File: config.mk
export PLATFORM = ihp-sg13g2
export DESIGN_NAME = player_ctrl
export DESIGN_NICKNAME = d
export VERILOG_FILES = /design/src/rtl/player_ctrl.sv
export SDC_FILE = /design/constraint.sdc
export NUM_CORES = 1
export LEC_CHECK = 0
export BUFFER_PORTS_ARGS = -buffer_cell sg13g2_buf_2
export CORE_UTILIZATION = 33
export CTS_CLUSTER_SIZE = 8
export DETAILED_ROUTE_END_ITERATION = 10
export PLACE_DENSITY = 0.54
export SYNTH_ARGS = -nofsm -noshare
export SYNTH_HDL_FRONTEND = slang
export SYNTH_SLANG_ARGS = --single-unit
File: constraint.sdc
create_clock -name clk -period 0.95 [get_ports clk]
set_input_delay 0.0475 -clock clk [delete_from_list [all_inputs] [get_ports clk]]
set_output_delay 0.0475 -clock clk [all_outputs]
set_load 0.01 [all_outputs]
File: src/rtl/player_ctrl.sv
// player_ctrl
// Per-player controller for the tennis/squash game core. Converts rising
// edges of the player button into ball returns or penalised whiffs, keeps a
// configurable life budget, applies a swing cooldown after each whiff and
// flags the end of the match.
//
// Parameters:
//   LIVES     lives loaded at reset and at every new game (1..15)
//   LIFE_W    width of life; must hold LIVES
//   COOLDOWN  cycles after a whiff during which swings are ignored (0 = none)
//   MISS_MODE 0 = a missed ball ends the match, 1 = a missed ball costs a life
//
// Ports:
//   clk           clock
//   rst           asynchronous active-high reset
//   en            block enable; low freezes all state and forces ret low
//   start_game    game active level; low forces a fresh game in IDLE
//   button        synchronised, debounced player button level
//   hittable_ball high while the ball is inside this player's hit window
//   ret           one-cycle pulse: the ball was returned
//   life          remaining lives
//   match         player has lost; held while in OVER
//   cooling       high while the cooldown counter is non-zero

module player_ctrl #(
  parameter int LIVES     = 3,
  parameter int LIFE_W    = 4,
  parameter int COOLDOWN  = 4,
  parameter int MISS_MODE = 0
) (
  input  logic              clk,
  input  logic              rst,
  input  logic              en,
  input  logic              start_game,
  input  logic              button,
  input  logic              hittable_ball,
  output logic              ret,
  output logic [LIFE_W-1:0] life,
  output logic              match,
  output logic              cooling
);

  localparam int CD_W = (COOLDOWN > 0) ? $clog2(COOLDOWN + 1) : 1;
  localparam logic [CD_W-1:0]   CD_LOAD = CD_W'(COOLDOWN);
  localparam logic [LIFE_W-1:0] LIVES_L = LIFE_W'(LIVES);
  localparam logic [LIFE_W-1:0] ONE_L   = LIFE_W'(1);

  typedef enum logic [2:0] {
    IDLE,
    READY,
    WINDOW,
    HIT,
    OVER
  } state_t;

  state_t          state;
  logic            button_q;
  logic [CD_W-1:0] cd_cnt;
  logic [CD_W-1:0] cd_dec;
  logic            swing;
  logic            accepted;

  // The button history register runs even while disabled, so re-enabling
  // compares against the current level and never sees a stale edge.
  always_ff @(posedge clk or posedge rst) begin
    if (rst) begin
      button_q <= 1'b0;
    end else begin
      button_q <= button;
    end
  end

  assign swing    = button & ~button_q;
  assign accepted = swing & ~cooling;

  // Saturating cooldown decrement used on every enabled cycle unless a whiff
  // reloads the counter.
  always_comb begin
    cd_dec = cd_cnt;
    if (cd_cnt != '0) begin
      cd_dec = cd_cnt - CD_W'(1);
    end
  end

  // Main game FSM. ret defaults low every cycle, including frozen ones.
  // A low start_game overrides every other event and starts a fresh game.
  // The decrement that empties life happens on the same edge as entry to
  // OVER, so life reads 0 while match is high.
  always_ff @(posedge clk or posedge rst) begin
    if (rst) begin
      state   <= IDLE;
      ret     <= 1'b0;
      life    <= LIVES_L;
      match   <= 1'b0;
      cd_cnt  <= '0;
      cooling <= 1'b0;
    end else begin
      ret <= 1'b0;
      if (en) begin
        if (!start_game) begin
          state   <= IDLE;
          life    <= LIVES_L;
          match   <= 1'b0;
          cd_cnt  <= '0;
          cooling <= 1'b0;
        end else begin
          cd_cnt  <= cd_dec;
          cooling <= (cd_dec != '0);
          case (state)
            IDLE: begin
              state <= READY;
            end
            READY: begin
              if (hittable_ball && accepted) begin
                ret   <= 1'b1;
                state <= HIT;
              end else if (hittable_ball) begin
                state <= WINDOW;
              end else if (accepted) begin
                cd_cnt  <= CD_LOAD;
                cooling <= (COOLDOWN != 0);
                if (life != '0) begin
                  life <= life - ONE_L;
                end
                if (life <= ONE_L) begin
                  match <= 1'b1;
                  state <= OVER;
                end
              end
            end
            WINDOW: begin
              // A swing on the falling edge of the window is a miss only.
              if (!hittable_ball) begin
                if (MISS_MODE == 0) begin
                  match <= 1'b1;
                  state <= OVER;
                end else begin
                  if (life != '0) begin
                    life <= life - ONE_L;
                  end
                  if (life <= ONE_L) begin
                    match <= 1'b1;
                    state <= OVER;
                  end else begin
                    state <= READY;
                  end
                end
              end else if (accepted) begin
                ret   <= 1'b1;
                state <= HIT;
              end
            end
            HIT: begin
              if (!hittable_ball) begin
                state <= READY;
              end
            end
            OVER: begin
              match <= 1'b1;
            end
            default: begin
              state <= IDLE;
            end
          endcase
        end
      end
    end
  end

endmodule

### Yosys cells after proc, flatten, opt, wreduce, memory -nomap -nowiden

Cells that the tools add are included.

* $add $sub $neg: 2
* magnitude comparators: 1
* equal/unequal tests: 20
* mux-type cells: 39
* bitwise logic cells: 4
* reduce and logical (&&, ||, !) cells: 8

Operators with widths (number)
* 2-to-1 mux 3 bit: 14
* 2-to-1 mux 4 bit: 6
* inequality test 3 bit (second input constant): 6
* 2-to-1 mux 1 bit: 16
* one-hot mux 3 bit (5 select lines): 1
* AND reduction 6 bit: 2
* inequality test 5 bit (second input constant): 2
* AND reduction 7 bit: 1
* equality test 3 x 2 -> 1 bit (second input constant): 2
* inequality test 2 x 1 -> 1 bit (second input constant): 3
* inequality test 2 bit (second input constant): 3
* nonzero test 3 bit: 2
* less-or-equal comparator 4 x 1 -> 1 bit (second input constant): 1
* inequality test 4 x 1 -> 1 bit (second input constant): 1
* inequality test 4 bit (second input constant): 1
* nonzero test 4 bit: 1
* subtractor 4 x 1 -> 4 bit (second input constant): 1
* equality test 3 x 1 -> 1 bit (second input constant): 1
* equality test 3 bit (second input constant): 1
* logical NOT 3 bit: 1
* one-hot mux 1 bit (3 select lines): 1
* subtractor 3 x 1 -> 3 bit (second input constant): 1
* AND 1 bit: 2
* inverter 1 bit: 2
* other kinds (2): 2

* register bits: 14
* input port bits: 6
* output and inout port bits: 7
* word-level logic and storage cells: 81

### Logic depth before layout (Yosys ltp)

Gate-level depths: netlist (run 1).

* depth after elaboration: 8
* gate-level depth with buffers: 6
* depth with buffers taken out: 5

### Worst setup path after synthesis (run 1)

Ideal clock, no wire load.

* path type: flip-flop to flip-flop
* start: reg state[0]
* end: reg life[2]
* setup time: 0.123 ns
* data arrival time: 0.880 ns
* setup slack: -0.053 ns
* cell stages (with the launch flop): 6
* path buffers: 0
* period minus slack after synthesis: 1.003 ns
* cells stage by stage: dfrbpq_1 -> nor2b_2 -> nand4_1 -> or2_1 -> a22oi_1 -> o21ai_1

* cells in the longest elaborated chain, start to end: 3

RTL lines
* start, declared: RTL line 56 `state_t state;`
* start signal, assigned: RTL line 91 `state <= IDLE;`
* start signal, assigned: RTL line 101 `state <= IDLE;`
* start signal, assigned: RTL line 111 `state <= READY;`
* equality test 3 x 1 -> 1 bit: RTL line 109 `case (state)`
* inequality test 2 x 1 -> 1 bit (no source line)
* AND reduction 6 bit (no source line)
* end signal, assigned: RTL line 123 `life <= life - ONE_L;`
* end signal, assigned: RTL line 139 `life <= life - ONE_L;`
* end, declared: RTL line 38 `output logic [LIFE_W-1:0] life,`

No other way between the ends.
A chain may end at the register's enable or synchronous reset.

### Worst setup path after layout (run 1)

* start: reg state[0]
* end: reg life[0]

Same word-level chain as after synthesis.

==> flow_metrics.tcl, run 1 <==
set metrics [dict create \
    dp_hpwl_um 2201 \
    syn_nets 98 \
    wl_per_cell_um 23.45 \
    path_max_fanout 5 \
    die_area_um2 9979 \
    slew_violations 0 \
    grt_max_degree 9 \
    pwr-share-clk_pct 15.4 \
    p_leak_uw 0.1453 \
    syn_area_per_cell_um2 15.11 \
    portBuffers 12 \
    post-route-period-util_pct 96.46 \
    status "complete, no violations" \
    critPathTopFamily "simple AND/OR/NAND/NOR gates" \
    critPathKind "reg2reg" \
    design_area_um2 1658 \
    path_clk_slew_ns 0.09 \
    crit_slowest_cell "dfrbpq_2" \
    final_nets 126 \
    wl_metal4_um 59 \
    final_core_utilization_pct 42.63 \
    crit_required_ns 1.00 \
    setup_tns_ns 0 \
    drt_iter0_markers 140 \
    path_buf_inv 1 \
    synth.cell_area_um2 1390 \
    antennaDiodeCount 0 \
    clock_path_buffers 2 \
    cts_sinks 14 \
    crit_path_start_kind "register" \
    die_x_um 99.90 \
    yosys.area.top_type "dfrbpq_1" \
    finalHoldViolations 0 \
    htree_num_levels 1 \
    fin_crit_ns 0.9164 \
    setup_viol 0 \
    tritoncts "built" \
    r2r_slack_ns 0.03 \
    area_growth_pct 19.32 \
    overflow 0 \
    ys_types 23 \
    grt_usage_pct 4.328 \
    share_comb_of_total_power_pct 17.7 \
    wl_metal2_um 1469 \
    critPathMaxStageDelay_ns 0.21 \
    num_rows 16 \
    rsz0062_at_grt "yes" \
    crit_arrival_ns 0.97 \
    core_area_um2 3890 \
    start_util_pct 35.73 \
    regArea_um2 694.9 \
    drv_fanout 0 \
    dp_slack_ns 0.02573 \
    cts_buffers 3 \
    grt_antenna_before_repair 0 \
    dr_total_vias 737 \
    clock_latency_ns 0.19 \
    synthCells 92 \
    multiInputGateArea_um2 658.6 \
    internal_power_uw 1040 \
    fin_skew_ns 0.01240 \
    wl_um 2791 \
    synth.top_cell.area_share_pct 49.35 \
    fin_ws_ns 0.03365 \
    placed_cell_area_um2 1580 \
    drive_gt1_share_pct 25.21 \
    drtPass1Iterations 4 \
    via_per_inst 6.193 \
    n_fill_cell 254 \
    switching_power_uw 287.7 \
    drv_cap 0 \
    n_tap_cell 0 \
    vdd_ir_drop_max_v 0.005076 \
    place_congestion 0.5059 \
    die_h_um 99.90 \
    tightest_slew_ns 0.2252 \
    path_cells "nor2b_2, nand4_1, buf_2, a21oi_2, nand3_1, o21ai_1" \
    power_frac_seq_pct 66.9 \
    ant_nets 0 \
    wl_metal3_um 1262 \
    grt_pass1_wl_um 4500 \
    cts_root_buf "buf_2" \
    grt_pass1_vias 743 \
    switching_share_pct 21.67 \
    relSlewSlack_pct 91.02 \
    powerDensity_nw_per_um2 800.6 \
    ioPinCount 13 \
    synth_area_leaders "dfrbpq_1, o21ai_1, a21oi_1" \
    hold_ws_ns 0.07263 \
    drc 0 \
    hold_class "in2reg" \
    max_freq_mhz 1091 \
    cp-end-kind "register" \
    ys_warn_count 1 \
    synth_seq_cells 14 \
    seq_area_frac_synth_pct 49.35 \
]
==> synthesized netlist by cell type <==
cell,count
inv_1,7
and4_1,1
buf_2,1
nand4_1,2
nor4_1,1
nand2_1,9
a21oi_2,1
nand2b_1,4
nor3_1,2
mux2_1,1
nor2b_2,1
and3_1,1
dfrbpq_1,14
nor2b_1,5
buf_1,1
nand3_1,4
a22oi_1,4
a221oi_1,2
nor2_2,2
o21ai_1,11
or2_1,2
a21oi_1,8
nor2_1,8
==> registers in the layout (all words and copies together), names as in the netlist <==
signal    cells
cd_cnt        3
ret           1
life          4
cooling       1
button_q      1
match         1
state         3
==> cell usage in the layout, fill, tap and decap left out, types with 5 or more instances in the layout <==
cell,synthesis,routed
nor2_1,8,7
nand2_1,9,9
o21ai_1,11,11
inv_1,7,7
a21oi_1,8,8
dfrbpq_2,0,5
buf_1,1,10
buf_2,1,17
dfrbpq_1,14,9
==> path summary, 6_finish.rpt <==
kind	start	depth (start not counted)	endpoint
worst min register to register	life[3]	2	life[3]
min in group asynchronous	rst	2	life[2]
worst min-delay path	en	3	ret
max in group asynchronous	rst	3	button_q
worst max-delay path	state[0]	6	life[0]
worst max register to register	state[0]	6	life[0]
==> area by class of cell <==
class                      instances  area share, %
timing repair buffer              25          14.00
sequential                        14          41.90
clock buffer                       4          2.079
inverter                           7          2.298
multi-input combinational         69          39.72
==> per-layer routing <==
metal	share of wire, %	GRT usage, %
Metal5	0	0
Metal4	2.1	0
Metal3	45	6.624
Metal2	53	11.27
==> power groups by stage <==
| stage | combinational, uW | sequential, uW | clock (uW) |
|---|---|---|---|
| finish | 235 | 888 | 204 |
| global route | 263 | 891 | 232 |
| CTS | 231 | 882 | 216 |
| detailed placement | 226 | 903 | 0 |
| global placement | 224 | 903 | 0 |
| floorplan | 128 | 907 | 0 |
==> through the flow <==
stage,power [uW],instances
after floorplan,1035,92
after global placement,1127,113
after detailed placement,1129,113
after CTS,1329,118
after global routing,1386,119
final,1328,119
==> worst reg2reg max path: stages, from the launching register on <==
cell and delay [ns]:
dfrbpq_2 0.21, nor2b_2 0.11, nand4_1 0.11, buf_2 0.12
a21oi_2 0.11, nand3_1 0.09, o21ai_1 0.05
==> cells by family (layout without fill, tap and decap cells) <==
kind of cell,count (synthesis),after routing,synth area share [%]
buffers and inverters,9,36,3.917
muxes,1,1,1.306
DFF,14,14,49.35
and+or+nand+nor,42,42,26.77
AOI/OAI and AO/OA,26,26,18.66
==> timing repair <==
item | in CTS | in global routing
hold buffers | 1 | 0
setup buffers | 0 | 1
pin swaps | 1 | 5
endpoints found under the setup margin | 2 | 9
gates resized for setup | 1 | 8
endpoints found under the hold margin | 1 | 0
Power figures use the tool's default switching activity.
==> inputs of run 2 (changes only) <==
--- a/config.mk
+++ b/config.mk
@@ -10,6 +10,7 @@
 export CTS_CLUSTER_SIZE = 8
 export DETAILED_ROUTE_END_ITERATION = 10
 export PLACE_DENSITY = 0.54
+export RECOVER_POWER = 50
 export SYNTH_ARGS = -nofsm -noshare
 export SYNTH_HDL_FRONTEND = slang
 export SYNTH_SLANG_ARGS = --single-unit
==> run 2 against run 1 <==
Highest routed layer unchanged. Critical endpoint unchanged. Maximum frequency about the same. Critical path type unchanged. Power decreased by 0.16%. Cell count unchanged.
==> flow_metrics.tcl, run 2 (synthesis results as in run 1) <==
set metrics [dict create \
    status "complete, no violations" \
    cts_sinks 14 \
    rsz0062_at_grt "yes" \
    drt_iter0_markers 114 \
    antennaDiodeCount 0 \
    wl_per_cell_um 23.47 \
    drive_gt1_share_pct 24.37 \
    critPathTopFamily "simple AND/OR/NAND/NOR gates" \
    path_clk_slew_ns 0.09 \
    place_congestion 0.5059 \
    dp_slack_ns 0.02573 \
    drv_cap 0 \
    setup_viol 0 \
    max_freq_mhz 1090 \
    finalHoldViolations 0 \
    ioPinCount 13 \
    final_cells 119 \
    grt-busiest-layer "Metal2" \
    wl_metal3_um 1259 \
    path_buf_inv 1 \
    wl_um 2793 \
    clock_path_buffers 2 \
    tritoncts "built" \
    vdd_ir_drop_max_v 0.005146 \
    drv_fanout 0 \
    top_register "life" \
    post-route-period-util_pct 96.54 \
    fin_ws_ns 0.03286 \
    final_nets 126 \
    via_per_inst 6.160 \
    crit_path_start_kind "register" \
    largestRegisters "life x4, cd_cnt x3, state x3" \
    powerDensity_nw_per_um2 807.2 \
    crit_required_ns 1.01 \
    fin_skew_ns 0.01058 \
    critPathKind "reg2reg" \
    largest_reg_flops 4 \
    metal4_usage_pct 0 \
    slew_violations 0 \
    grt_max_degree 9 \
    clock_latency_ns 0.19 \
    htree_num_levels 1 \
    dr_total_vias 733 \
    num_rows 16 \
    relSlewSlack_pct 90.55 \
    drtPass1Iterations 4 \
    critPathMaxStageDelay_ns 0.21 \
    grt_pass1_wl_um 4500 \
    tightest_slew_ns 0.2368 \
    use_metal3_pct 6.624 \
    final_cell_mix "buf_2, o21ai_1, buf_1" \
    grtUsagemetal2_pct 11.27 \
    hold_class "in2reg" \
    die_h_um 99.90 \
    area_growth_pct 18.15 \
    path_max_fanout 5 \
    path_cells "nor2b_2, nand4_1, buf_2, a21oi_2, nand3_1, o21ai_1" \
    drc 0 \
    die_area_um2 9979 \
    n_tap_cell 0 \
    dpl.cell_count 113 \
    portBuffers 12 \
    p_leak_uw 0.1459 \
    crit_arrival_ns 0.97 \
    wl_metal2_um 1480 \
    die_x_um 99.90 \
    cts_root_buf "buf_2" \
    grt_antenna_before_repair 0 \
    finalPower_uw 1325 \
    crit_slowest_cell "dfrbpq_2" \
    n_fill_cell 254 \
    grt_pass1_vias 743 \
    start_util_pct 35.73 \
    dp_hpwl_um 2201 \
    layout_commonest_cell "buf_2" \
    overflow 0 \
    grt_usage_pct 4.328 \
    setup_tns_ns 0 \
    core_area_um2 3890 \
    cp-end-kind "register" \
    cts_buffers 3 \
    fin_crit_ns 0.9171 \
    ant_nets 0 \
    wl_metal4_um 52 \
]
[run 2: power by group]
| part | switching [uW] | total (uW) | internal [uW] |
|---|---|---|---|
| registers | 27.4 | 888 | 861 |
| logic | 132 | 232 | 100 |
| clock network | 130 | 206 | 75.7 |
| total | 289 | 1330 | 1040 |
[run 2: repair_timing]
item | 4_1_cts | 5_1_grt
gates resized for setup | 1 | 8
hold buffers | 1 | 0
setup buffers | 0 | 1
hold endpoints to repair | 1 | 0
pin swaps | 1 | 5
endpoints found under the setup margin | 2 | 9
[run 2: cell type report]
cell class	count	area [um^2]	share of cell area (%)
Clock buffer	4	34.47	2.099
Inverter	7	38.10	2.320
Sequential cell	14	694.9	42.32
Timing Repair Buffer	25	215.9	13.15
Multi-Input combinational cell	69	658.6	40.11
[run 2: final timing paths]
| kind | startpoint | to | slack [ns] | cells past startpoint |
|---|---|---|---|---|
| setup / recovery | state[0] | life[0] | 0.03 | 6 |
| hold / removal | en | ret | 0.07 | 3 |
| setup reg to reg | state[0] | life[0] | 0.03 | 6 |
| hold reg to reg | life[3] | life[3] | 0.32 | 2 |
| max in group asynchronous | rst | button_q | 0.42 | 3 |
| min in group asynchronous | rst | life[2] | 0.22 | 2 |
[run 2: tightest hold or removal path: stages]
cell and delay (ns):
buf_2 0.09, nand2_1 0.06, nor4_1 0.04
[run 2: layer usage]
| layer | up-vias | part of all wire (%) |
|---|---|---|
| Metal1 | 387 | - |
| Metal2 | 336 | 53 |
| Metal3 | 10 | 45 |
| Metal4 | 0 | 1.9 |
| Metal5 | - | 0 |
[run 2: per-stage QoR]
step | instance area (um^2) | util, % | hold slack, ns
floorplan | 1392 | - | 0.07973
global placement | 1580 | 40.63 | 0.1642
detailed placement | 1580 | 40.63 | 0.1639
CTS | 1633 | 41.98 | 0.06233
global route | 1642 | 42.21 | 0.07052
finish | 1642 | 42.21 | 0.07412
==> inputs of run 3 (changes only) <==
--- a/config.mk
+++ b/config.mk
@@ -5,11 +5,11 @@
 export SDC_FILE = /design/constraint.sdc
 export NUM_CORES = 1
 export LEC_CHECK = 0
-export BUFFER_PORTS_ARGS = -buffer_cell sg13g2_buf_2
 export CORE_UTILIZATION = 33
 export CTS_CLUSTER_SIZE = 8
 export DETAILED_ROUTE_END_ITERATION = 10
-export PLACE_DENSITY = 0.54
+export DONT_BUFFER_PORTS = 1
+export PLACE_DENSITY = 0.51
 export RECOVER_POWER = 50
 export SYNTH_ARGS = -nofsm -noshare
 export SYNTH_HDL_FRONTEND = slang
==> run 3 against run 2 <==
Setup slack better by 0.030 ns. Cell count down 6.7%. Register-to-register slack better by 0.03 ns. Sequential power down 0.6%. Count of clock-buffer cells in the layout unchanged. Maximum frequency up 3.3%. Flip-flop and latch count unchanged. Power down 4.0%. Clock skew down 0.0086 ns. Via count down 8.7%. First-iteration DRC count down 81%. Routed wire length down 7.6%.
==> flow_metrics.tcl, run 3 (synthesis results as in run 1) <==
set metrics [dict create \
    crit_path_start_kind "register" \
    drt_iter0_markers 22 \
    layout_commonest_cell "dfrbpq_1" \
    final_cell_mix "dfrbpq_1, o21ai_1, buf_1" \
    grt_pass1_wl_um 4104 \
    final_core_utilization_pct 40.86 \
    rsz0062_at_grt "yes" \
    grt_usage_pct 3.906 \
    final_nets 118 \
    area_growth_pct 14.36 \
    crit_arrival_ns 0.94 \
    num_rows 16 \
    tightest_slew_ns 0.2370 \
    drive_gt1_share_pct 11.71 \
    hold_class "in2reg" \
    largestRegisters "life x4, cd_cnt x3, state x3" \
    clock_latency_ns 0.17 \
    finalPower_uw 1273 \
    crit_required_ns 1.00 \
    tritoncts "built" \
    dr_total_vias 669 \
    slew_violations 0 \
    core_area_um2 3890 \
    fin_ws_ns 0.06253 \
    htree_num_levels 1 \
    die_h_um 99.90 \
    wl_um 2581 \
    share_comb_of_total_power_pct 16.0 \
    post-route-period-util_pct 93.42 \
    top_register "life" \
    vdd_ir_drop_max_v 0.005136 \
    powerDensity_nw_per_um2 801.0 \
    ioPinCount 13 \
    ant_nets 0 \
    p_leak_uw 0.1477 \
    pwr-share-clk_pct 14.6 \
    wl_per_cell_um 23.25 \
    internal_power_uw 1023 \
    path_clk_slew_ns 0.07 \
    path_cells "nor2b_2, nand4_1, buf_2, a21oi_2, nand2_1, a22oi_1" \
    fin_skew_ns 0.001948 \
    status "complete, no violations" \
    finalHoldViolations 0 \
    start_util_pct 35.73 \
    drc 0 \
    critPathKind "reg2reg" \
    path_max_fanout 5 \
    grt_pass1_vias 678 \
    crit_slowest_cell "dfrbpq_2" \
    drtPass1Iterations 3 \
    switching_power_uw 250.0 \
    drv_cap 0 \
    switching_share_pct 19.64 \
    antennaDiodeCount 0 \
    relSlewSlack_pct 90.55 \
    cp-end-kind "register" \
    grt_antenna_before_repair 0 \
    setup_viol 0 \
    place_congestion 0.4611 \
    n_tap_cell 0 \
    largest_reg_flops 4 \
    cts_root_buf "buf_2" \
    clock_path_buffers 2 \
    cts_sinks 14 \
    die_x_um 99.90 \
    dp_slack_ns 0.03320 \
    drv_fanout 0 \
    power_frac_seq_pct 69.4 \
    cts_buffers 3 \
    die_area_um2 9979 \
    via_per_inst 6.027 \
    overflow 0 \
    max_freq_mhz 1127 \
    fin_crit_ns 0.8875 \
    portBuffers 0 \
    grt_max_degree 9 \
    critPathMaxStageDelay_ns 0.20 \
    dp_hpwl_um 1940 \
]
## run 3: cell types whose count changed in the layout (fill, tap and decap cells not counted), moves of 3 or more
| cell | previous run | this run |
|---|---|---|
| buf_2 | 17 | 6 |
| dlygate4sd3_1 | 1 | 5 |
| dfrbpq_1 | 9 | 12 |
| dfrbpq_2 | 5 | 2 |
## run 3: metrics by stage
step | cell area (um^2) | hold slack [ns] | instances | TNS (ns)
3_5_place_dp | 1464 | 0.08228 | 100 | 0
3_3_place_gp | 1464 | 0.08224 | 100 | 0
4_1_cts | 1564 | 0.003628 | 108 | 0
2_1_floorplan | 1392 | 0.07973 | 92 | 0
6_report | 1589 | 0.01475 | 111 | 0
5_1_grt | 1589 | 0.008931 | 111 | -0.04353
## run 3: worst paths after layout
path / to / start / depth (start not counted) / slack [ns]
min in group asynchronous: cooling / rst / 1 / 0.14
setup / recovery: life[1] / state[0] / 6 / 0.06
hold / removal: cd_cnt[1] / start_game / 2 / 0.01
hold reg to reg: cd_cnt[2] / cd_cnt[2] / 2 / 0.33
max in group asynchronous: cd_cnt[0] / rst / 2 / 0.50
setup reg to reg: life[1] / state[0] / 6 / 0.06
## run 3: power groups by stage
stage          combinational, uW  sequential (uW)  clock [uW]
5_1_grt                      229              886         219
2_1_floorplan                128              907           0
4_1_cts                      203              883         196
3_5_place_dp                 187              901           0
3_3_place_gp                 188              900           0
6_report                     203              883         186
## run 3: metal layers
| metal | up-vias | wire length [um] | share of wire [%] | track usage, % |
|---|---|---|---|---|
| Metal1 | 368 | - | - | - |
| Metal2 | 299 | 1339 | 52 | 9.314 |
| Metal4 | 0 | 15 | 0.58 | 0 |
| Metal5 | - | 0 | 0 | 0 |
| Metal3 | 2 | 1226 | 48 | 6.624 |
## run 3: layout make-up
| class | count | area, um^2 |
|---|---|---|
| Fill cell | 259 | 2301 |
| Multi-Input combinational cell | 69 | 653.2 |
| Timing Repair Buffer | 17 | 174.2 |
| Inverter | 7 | 38.10 |
| Clock buffer | 4 | 34.47 |
| Sequential cell | 14 | 689.5 |
## run 3: worst max-delay path: cells and delay by family (launching register included)
kind / cells / cell delay, ns
DFF: 1 / 0.20
and+or+nand+nor: 3 / 0.27
buffers and inverters: 1 / 0.12
AOI/OAI and AO/OA: 2 / 0.17
## run 3: what timing repair did
item,CTS,global route
gates resized for setup,0,5
setup endpoints to repair,0,5
hold buffers,4,1
hold endpoints to repair,7,1
setup buffers,0,2
